File: src/rtl/roll_sequencer.sv
// ---------------------------------------------------------------------------
// roll_sequencer
//
// Electronic dice sequencer. A button press selects a die (d4..d100), the
// die size is shown while the button is held, and on release a spin
// animation of SPIN_STEPS pseudo-random values plays. The gaps between
// values stretch as the spin progresses (1 + n/4 prescaler ticks). The
// last value stays on the display as the result.
//
// Random values come from a free-running 16-bit Fibonacci LFSR. The 7-bit
// sample is reduced modulo the die size by repeated subtraction. It is then
// converted to BCD by repeated subtraction of ten. Both loops take one step
// per clock, which is fast compared with the 32 Hz tick.
//
// Ports
//   clk      in   system clock, all logic on its rising edge
//   rst      in   synchronous active-high reset
//   tick     in   one-cycle 32 Hz prescaler pulse
//   btn_sel  in   debounced buttons, bit0..6 = d4, d6, d8, d10, d12, d20, d100
//   digit10  out  BCD tens digit
//   digit1   out  BCD units digit
//   blank10  out  tens digit is a suppressed leading zero
//   rolling  out  spin animation in progress
//   done     out  one-cycle pulse when the final result appears
// ---------------------------------------------------------------------------
module roll_sequencer #(
   parameter logic [15:0] LFSR_SEED  = 16'hACE1,
   parameter int          SPIN_STEPS = 16
) (
   input  logic       clk,
   input  logic       rst,
   input  logic       tick,
   input  logic [6:0] btn_sel,
   output logic [3:0] digit10,
   output logic [3:0] digit1,
   output logic       blank10,
   output logic       rolling,
   output logic       done
);

   typedef enum logic [2:0] {IDLE, HELD, REDUCE, BCD, WAIT, SHOW} state_t;

   localparam logic [5:0] LAST_STEP = 6'(SPIN_STEPS - 1);

   state_t      state;
   logic [15:0] lfsr;
   logic        btn_q;
   logic        armed;
   logic [6:0]  sides;
   logic [6:0]  r;
   logic [6:0]  work;
   logic [3:0]  tens;
   logic [5:0]  n;
   logic [4:0]  wcnt;

   logic        btn_any;
   logic        press;
   logic        accept;
   logic        lfsr_fb;
   logic [4:0]  wait_target;
   logic [4:0]  wcnt_next;
   logic [6:0]  sel_sides;
   logic [3:0]  sel_d10;
   logic [3:0]  sel_d1;
   logic        sel_blank;

   // A press needs a rising edge of the OR of all buttons. 'armed' stays
   // low after reset until the buttons have been seen released once. This
   // stops a button held through reset from counting as a fresh press.
   assign btn_any = |btn_sel;
   assign press   = btn_any & ~btn_q & armed;
   assign accept  = press & ((state == IDLE) | (state == HELD) | (state == SHOW));

   // Taps 16, 14, 13, 11 of a right-shifting Fibonacci register.
   assign lfsr_fb = lfsr[0] ^ lfsr[2] ^ lfsr[3] ^ lfsr[5];

   // The spin slows down: the gap after value n lasts 1 + n/4 ticks.
   assign wait_target = {1'b0, n[5:2]} + 5'd1;
   assign wcnt_next   = wcnt + 5'd1;

   // The lowest pressed button wins. The die size is also precomputed in
   // display form so it can be shown while the button is held. The d100 die
   // reads as "00", and its tens digit is not blanked.
   always_comb begin
      sel_sides = 7'd100;
      sel_d10   = 4'd0;
      sel_d1    = 4'd0;
      sel_blank = 1'b0;
      if (btn_sel[0]) begin
         sel_sides = 7'd4;  sel_d10 = 4'd0; sel_d1 = 4'd4; sel_blank = 1'b1;
      end else if (btn_sel[1]) begin
         sel_sides = 7'd6;  sel_d10 = 4'd0; sel_d1 = 4'd6; sel_blank = 1'b1;
      end else if (btn_sel[2]) begin
         sel_sides = 7'd8;  sel_d10 = 4'd0; sel_d1 = 4'd8; sel_blank = 1'b1;
      end else if (btn_sel[3]) begin
         sel_sides = 7'd10; sel_d10 = 4'd1; sel_d1 = 4'd0; sel_blank = 1'b0;
      end else if (btn_sel[4]) begin
         sel_sides = 7'd12; sel_d10 = 4'd1; sel_d1 = 4'd2; sel_blank = 1'b0;
      end else if (btn_sel[5]) begin
         sel_sides = 7'd20; sel_d10 = 4'd2; sel_d1 = 4'd0; sel_blank = 1'b0;
      end
   end

   // Main sequencer. The display outputs are registered and change only
   // when a press is accepted or when a BCD conversion finishes. So the
   // display never shows a value that is only partly converted.
   always_ff @(posedge clk) begin
      if (rst) begin
         state   <= IDLE;
         lfsr    <= LFSR_SEED;
         btn_q   <= 1'b0;
         armed   <= 1'b0;
         sides   <= 7'd0;
         r       <= 7'd0;
         work    <= 7'd0;
         tens    <= 4'd0;
         n       <= 6'd0;
         wcnt    <= 5'd0;
         digit10 <= 4'd0;
         digit1  <= 4'd0;
         blank10 <= 1'b1;
         rolling <= 1'b0;
         done    <= 1'b0;
      end else begin
         lfsr  <= {lfsr_fb, lfsr[15:1]};
         btn_q <= btn_any;
         if (!btn_any) begin
            armed <= 1'b1;
         end
         done <= 1'b0;

         if (accept) begin
            state   <= HELD;
            sides   <= sel_sides;
            digit10 <= sel_d10;
            digit1  <= sel_d1;
            blank10 <= sel_blank;
            rolling <= 1'b0;
         end else begin
            case (state)
               HELD: begin
                  if (!btn_any) begin
                     r       <= lfsr[6:0];
                     n       <= 6'd0;
                     rolling <= 1'b1;
                     state   <= REDUCE;
                  end
               end
               REDUCE: begin
                  if (r >= sides) begin
                     r <= r - sides;
                  end else begin
                     work  <= r + 7'd1;
                     tens  <= 4'd0;
                     state <= BCD;
                  end
               end
               BCD: begin
                  if (work >= 7'd10) begin
                     work <= work - 7'd10;
                     tens <= tens + 4'd1;
                  end else begin
                     // Ten tens is the value 100, which shows as "00" with
                     // the tens digit lit.
                     if (tens == 4'd10) begin
                        digit10 <= 4'd0;
                        digit1  <= 4'd0;
                        blank10 <= 1'b0;
                     end else begin
                        digit10 <= tens;
                        digit1  <= work[3:0];
                        blank10 <= (tens == 4'd0);
                     end
                     if (n == LAST_STEP) begin
                        rolling <= 1'b0;
                        done    <= 1'b1;
                        state   <= SHOW;
                     end else begin
                        wcnt  <= 5'd0;
                        state <= WAIT;
                     end
                  end
               end
               WAIT: begin
                  if (tick) begin
                     if (wcnt_next == wait_target) begin
                        n     <= n + 6'd1;
                        r     <= lfsr[6:0];
                        state <= REDUCE;
                     end else begin
                        wcnt <= wcnt_next;
                     end
                  end
               end
               default: begin
               end
            endcase
         end
      end
   end

endmodule

File: config.mk
export PLATFORM = ihp-sg13g2
export DESIGN_NAME = roll_sequencer
export DESIGN_NICKNAME = d
export VERILOG_FILES = /design/src/rtl/roll_sequencer.sv
export SDC_FILE = /design/constraint.sdc
export NUM_CORES = 1
export LEC_CHECK = 0
export BUFFER_PORTS_ARGS = -buffer_cell sg13g2_buf_2
export CAP_MARGIN = 20
export CORE_MARGIN = 24
export CORE_UTILIZATION = 35
export DETAILED_ROUTE_END_ITERATION = 6
export GPL_TIMING_DRIVEN = 1
export HOLD_SLACK_MARGIN = 0.06
export PLACE_DENSITY = 0.53
export REMOVE_ABC_BUFFERS = 1
export SYNTH_ARGS = -nofsm -noshare
export SYNTH_HDL_FRONTEND = slang
export SYNTH_SLANG_ARGS = --single-unit
File: constraint.sdc
create_clock -name clk -period 1.88 [get_ports clk]
set_input_delay 0.188 -clock clk [delete_from_list [all_inputs] [get_ports clk]]
set_output_delay 0.188 -clock clk [all_outputs]
set_load 0.02 [all_outputs]
After elaboration in Yosys (flattened, before gate mapping)
Index checks and enable logic that the tools add are counted.
{"block": "classes", "mux": 65, "n_addsub": 7, "bitwise": 11, "n_eq_ne": 24, "reduce_logical": 21, "n_lt_le_gt_ge": 2}
{"operator": "7-bit 2-to-1 mux", "n": 12}
{"operator": "4-bit 2-to-1 mux", "n": 13}
{"operator": "6-bit AND reduction", "n": 4}
{"operator": "2-bit != test, second input constant", "n": 11}
{"operator": "7-bit case mux with 3 select lines", "n": 1}
{"operator": "5-bit 2-to-1 mux", "n": 4}
{"operator": "6-bit 2-to-1 mux", "n": 3}
{"operator": "2-bit 2-to-1 mux", "n": 8}
{"operator": "3-bit 2-to-1 mux", "n": 5}
{"operator": "3-bit != test, second input constant", "n": 5}
{"operator": "7-bit case mux with 2 select lines", "n": 1}
{"operator": "1-bit 2-to-1 mux", "n": 13}
{"operator": "3-bit case mux with 4 select lines", "n": 1}
{"operator": "6-bit case mux with 2 select lines", "n": 1}
{"operator": "5-bit case mux with 2 select lines", "n": 1}
{"operator": "2-bit nonzero test", "n": 5}
{"operator": "4-bit case mux with 2 select lines", "n": 1}
{"operator": "4-bit AND reduction", "n": 2}
{"operator": "7-bit by 1-bit adder with 7-bit output, second input constant", "n": 1}
{"operator": "7-bit by 4-bit >= comparator with 1-bit output, second input constant", "n": 1}
{"operator": "7-bit >= comparator", "n": 1}
{"operator": "7-bit OR reduction", "n": 1}
{"operator": "7-bit by 4-bit subtractor with 7-bit output, second input constant", "n": 1}
{"operator": "7-bit subtractor", "n": 1}
{"operator": "other kinds (24)", "n": 33}
{"block": "totals", "elab_cells": 146, "ff_bits": 68, "input_bits": 10}

Logic depth before layout (Yosys ltp)
{"block": "depth", "word_depth": 7, "depth_mapped": 11, "ltp_nobuf": 7}

Worst setup path before layout
Ideal clock, no wire load.
{"block": "synth_timing", "kind": "reg-to-reg", "start": "reg r[3]", "end": "reg work[4]", "arrival_time_ns": 1.285, "setup_time_ns": 0.119, "period_less_slack_ns": 1.404, "path_stages_with_launch": 10, "slack_ns": 0.476, "required_ns": 1.761, "path_buffers": 2, "path_cell_list": "dfrbpq_1 > buf_8 > inv_8 > a221oi_1 > a21oi_2 > o21ai_1 > a21o_1 > buf_4 > mux2_2 > a21o_1"}
{"block": "synth_via", "elab_chain_cells": 3, "elab_cells_between_ends": 6, "classes_between": "add/sub: 1; order compare: 1; eq/ne: 1; mux: 2; reduce/logical: 1"}
{"element": "start: declaration", "line_no": "50", "source": "logic [6:0] r;"}
{"element": "start signal: assignment", "line_no": "143", "source": "r <= lfsr[6:0];"}
{"element": "start signal: assignment", "line_no": "151", "source": "r <= r - sides;"}
{"element": "start signal: assignment", "line_no": "188", "source": "r <= lfsr[6:0];"}
{"element": "7-bit by 1-bit adder with 7-bit output or 7-bit >= comparator (tied branches)", "line_no": "153, 150"}
{"element": "7-bit 2-to-1 mux or 2-bit != test (tied branches)"}
{"element": "7-bit case mux with 2 select lines or 4-bit AND reduction (tied branches)"}
{"element": "end signal: assignment", "line_no": "153", "source": "work <= r + 7'd1;"}
{"element": "end signal: assignment", "line_no": "160", "source": "work <= work - 7'd10;"}
{"element": "end: declaration", "line_no": "51", "source": "logic [6:0] work;"}
Several ways; a longest one is shown, not always the timed one. The select of a mux whose other input is x is not followed.
A chain may end at the register's enable or synchronous reset.

Worst setup path after layout
{"block": "layout_timing", "start": "reg n[3]", "end": "reg n[3]"}
{"block": "layout_via", "elab_chain_cells": 4, "elab_cells_between_ends": 8, "classes_between": "add/sub: 2; eq/ne: 2; mux: 3; reduce/logical: 1"}
{"element": "start: declaration", "line_no": "53", "source": "logic [5:0] n;"}
{"element": "start signal: assignment", "line_no": "187", "source": "n <= n + 6'd1;"}
{"element": "4-bit by 1-bit adder with 5-bit output or 6-bit by 1-bit adder with 6-bit output (tied branches)", "line_no": "78, 187"}
{"element": "5-bit == test or 6-bit 2-to-1 mux (tied branches)", "line_no": "186", "source": "if (wcnt_next == wait_target) begin"}
{"element": "2-bit != test (no line) or 6-bit 2-to-1 mux (tied branches)"}
{"element": "5-bit AND reduction (no line) or 6-bit case mux with 2 select lines (tied branches)"}
Several ways; a longest one is shown, not always the timed one. The select of a mux whose other input is x is not followed.

==> reports/metrics.yaml <==
status:
  outcome: "finished with violations"
  violations: "max-fanout violations"
yosys:
  netlist_area_mm2: 0.006998
  ys_warn_count: 1
  yosys.cell_types.count: 39
  avgSynthCellArea_um2: 15.48
  netlist_instances: 452
  synth_seq_cells: 66
  synth_seq_area_share_pct: 46.20
timing:
  hold_viol_final: 0
  min_period_over_period_pct: 89.87
  worstMarginPinSlew_ns: 0.3691
  rsz0062_at_grt: "false"
  setup_viol: 0
  drv_fanout: 1
  relSlewSlack_pct: 85.28
  fin_skew_ns: 0.01678
  tns_ns: 0
  slew_viol_final: 0
  max_clock_freq_mhz: 591.9
  min_period_ns: 1.689
global_route:
  grt_pass1_wl_mm: 20.36
  overflow: 0
  antenna_found_initial: 0
  grt_max_degree: 17
  grt_usage_pct: 4.952
  first_global_vias: 3315
detailed_routing:
  viasPerCell: 5.645
  wl_metal3_mm: 6.037
  wl_metal4_um: 249
  vias: 3195
  wl_mm: 12.57
  drtIter0Drc: 130
  first_pass_iters: 4
  wl_per_cell_um: 22.20
  ant_nets: 0
  drc: 0
  wl_metal2_mm: 6.281
die:
  die_area_mm2: 0.03587
  ios: 21
  fp-row-count: 36
  nWellTaps: 0
  die_width_um: 189.4
  initial_utilization_pct: 36.44
  core-area_mm2: 0.01920
  die_h_um: 189.4
power:
  vdd_drop_max_v: 0.003245
  p_leak_nw: 716.8
  power_density_mw_per_mm2: 459.8
cts:
  numCtsBuffers: 17
  clockBufferDepth: 2
  cts_hold_buf: 0
  clk_pin_slew_ns: 0.03
  htreeDepth: 4
  clk_latency_ns: 0.30
  cts_resized: 0
  cts_tree: "built"
  cts_setup_buffers: 0
  cts_root_buffer: "buf_8"
  cts.sinks: 66
worst_setup_path:
  ff2ff_setup_slack_ns: 0.19
  start_kind: "flip-flop"
  required_ns: 2.06
  timing.rr.end: "n[3]"
  crit_type: "reg -> reg"
  reg2reg_from: "n[3]"
  end_kind: "flip-flop"
  crit_arrival_ns: 1.87
  r2r_cells: 8
  crit_fanout: 8
placement:
  hpwlAfterDp_mm: 9.833
  portBuffers: 20
  numPlacedInstances: 534
  place_congestion: 0.4895
min_path:
  hold_end: "digit1[2]"
  worstHoldPathCells: 2
  hp-class: "in -> reg"
  holdCritStartpoint: "rst"
run:
  maxCapViolCount: 0
layout:
  fillers: 1201
  final_nets: 564
  drive_above_1_share_pct: 9.541
  final_cells: 566
  syn_to_final_growth_pct: 19.03
  diodes: 0
  ff_latch_area_mm2: 0.003233
  multi_input_area_mm2: 0.003248
==> kinds of logic after synthesis <==
group | count (synthesis) | share of synthesized area, %
AND/OR/NAND/NOR | 212 | 26.99
AO/OA/AOI/OAI | 90 | 12.91
flip-flops | 66 | 46.20
buffers and inverters | 53 | 7.286
XOR/XNOR | 25 | 5.186
multiplexers | 5 | 1.322
other | 1 | 0.1037
==> metrics by stage <==
stage / cell area [µm²] / total power, W / utilization [%] / setup slack, ns / hold slack [ns]
5_1_grt: 8330 / 0.003955 / 43.38 / 0.004055 / 0.1085
6_report: 8330 / 0.003830 / 43.38 / 0.1905 / 0.08855
3_3_place_gp: 7490 / 0.002025 / 39.00 / 0.1816 / 0.2481
2_1_floorplan: 7065 / 0.001987 / - / 0.2365 / 0.2407
4_1_cts: 8315 / 0.003865 / 43.30 / 0.09441 / 0.08063
3_5_place_dp: 7490 / 0.002025 / 39.00 / 0.1187 / 0.2517
==> synthesized netlist by cell type, drive strengths merged <==
master / count / area share [%]
nand4: 9 / 1.4
a21o: 9 / 1.6
a221oi: 6 / 1.2
nand2b: 10 / 1.4
nand2: 39 / 4.1
nor3: 25 / 3.3
and3: 4 / 0.73
a21oi: 42 / 5.6
tiehi: 1 / 0.10
nor2b: 17 / 2.3
and4: 2 / 0.41
o21ai: 27 / 3.5
xnor2: 14 / 2.9
nand3: 17 / 2.2
or2: 15 / 2.0
buf: 36 / 5.8
and2: 12 / 1.6
mux2: 5 / 1.3
nand3b: 6 / 1.1
nor2: 48 / 5.0
a22oi: 6 / 0.93
nor4: 7 / 1.2
xor2: 11 / 2.3
dfrbpq: 66 / 46
or4: 1 / 0.21
inv: 17 / 1.5
==> cell usage in the layout (no fill, tap or decap), types with 9 or more instances in the layout <==
master and n:
nor2_1 47, nor2b_1 16, nand3_1 17, dfrbpq_1 66, buf_1 31, nand2_1 38
a21o_1 9, xor2_1 11, nand2b_1 9, xnor2_1 14, nand4_1 9, and2_1 12
inv_1 30, buf_16 16, tiehi 66, o21ai_1 27, nor3_1 24, or2_1 11
a21oi_1 40, buf_2 22
==> how the worst max path moves through the flow <==
stage | startpoint | endpoint | slack [ns] | depth (start not counted)
finish | n[3] | n[3] | 0.19 | 8
global route | n[3] | n[3] | 0.004 | 8
CTS | n[3] | r[1] | 0.09 | 7
detailed placement | n[3] | r[1] | 0.12 | 7
global placement | r[3] | tens[3] | 0.18 | 8
floorplan | n[2] | r[1] | 0.24 | 7
==> flip-flops by register name (all words and copies together) (netlist names) <==
| name | flops |
|---|---|
| r | 7 |
| n | 6 |
| digit10 | 4 |
| rolling | 1 |
| done | 1 |
| state | 3 |
| work | 7 |
| tens | 4 |
| sides | 5 |
| armed | 1 |
| lfsr | 16 |
| wcnt | 5 |
| digit1 | 4 |
| btn_q | 1 |
| blank10 | 1 |
==> layer usage <==
layer / part of all wire [%] / track usage [%]
Metal4: 2.0 / 0
Metal5: 0 / 0
Metal3: 48 / 8.577
Metal2: 50 / 11.52
==> worst max-delay path: stages (launching register included) <==
cell and delay [ns]:
dfrbpq_1 0.23, nand3_1 0.21, nor4_1 0.18, a221oi_1 0.08, o21ai_1 0.33, buf_1 0.21
nand4_1 0.15, xor2_1 0.12, nor2_1 0.05
==> layout make-up <==
class                           instances  area share [%]
Inverter                               17           1.263
Timing Repair Buffer                   54           5.271
Clock buffer                           17           8.996
Tie cell                               66           5.750
Multi-Input combinational cell        332           38.99
Clock inverter                         14          0.9148
Sequential cell                        66           38.82
==> where the power goes <==
part           switching, W  internal, W   total, W
sequential       0.00000843      0.00191    0.00192
clock              0.000527      0.00129    0.00182
combinational     0.0000570    0.0000306  0.0000876
(Power assumes the default switching activity.)
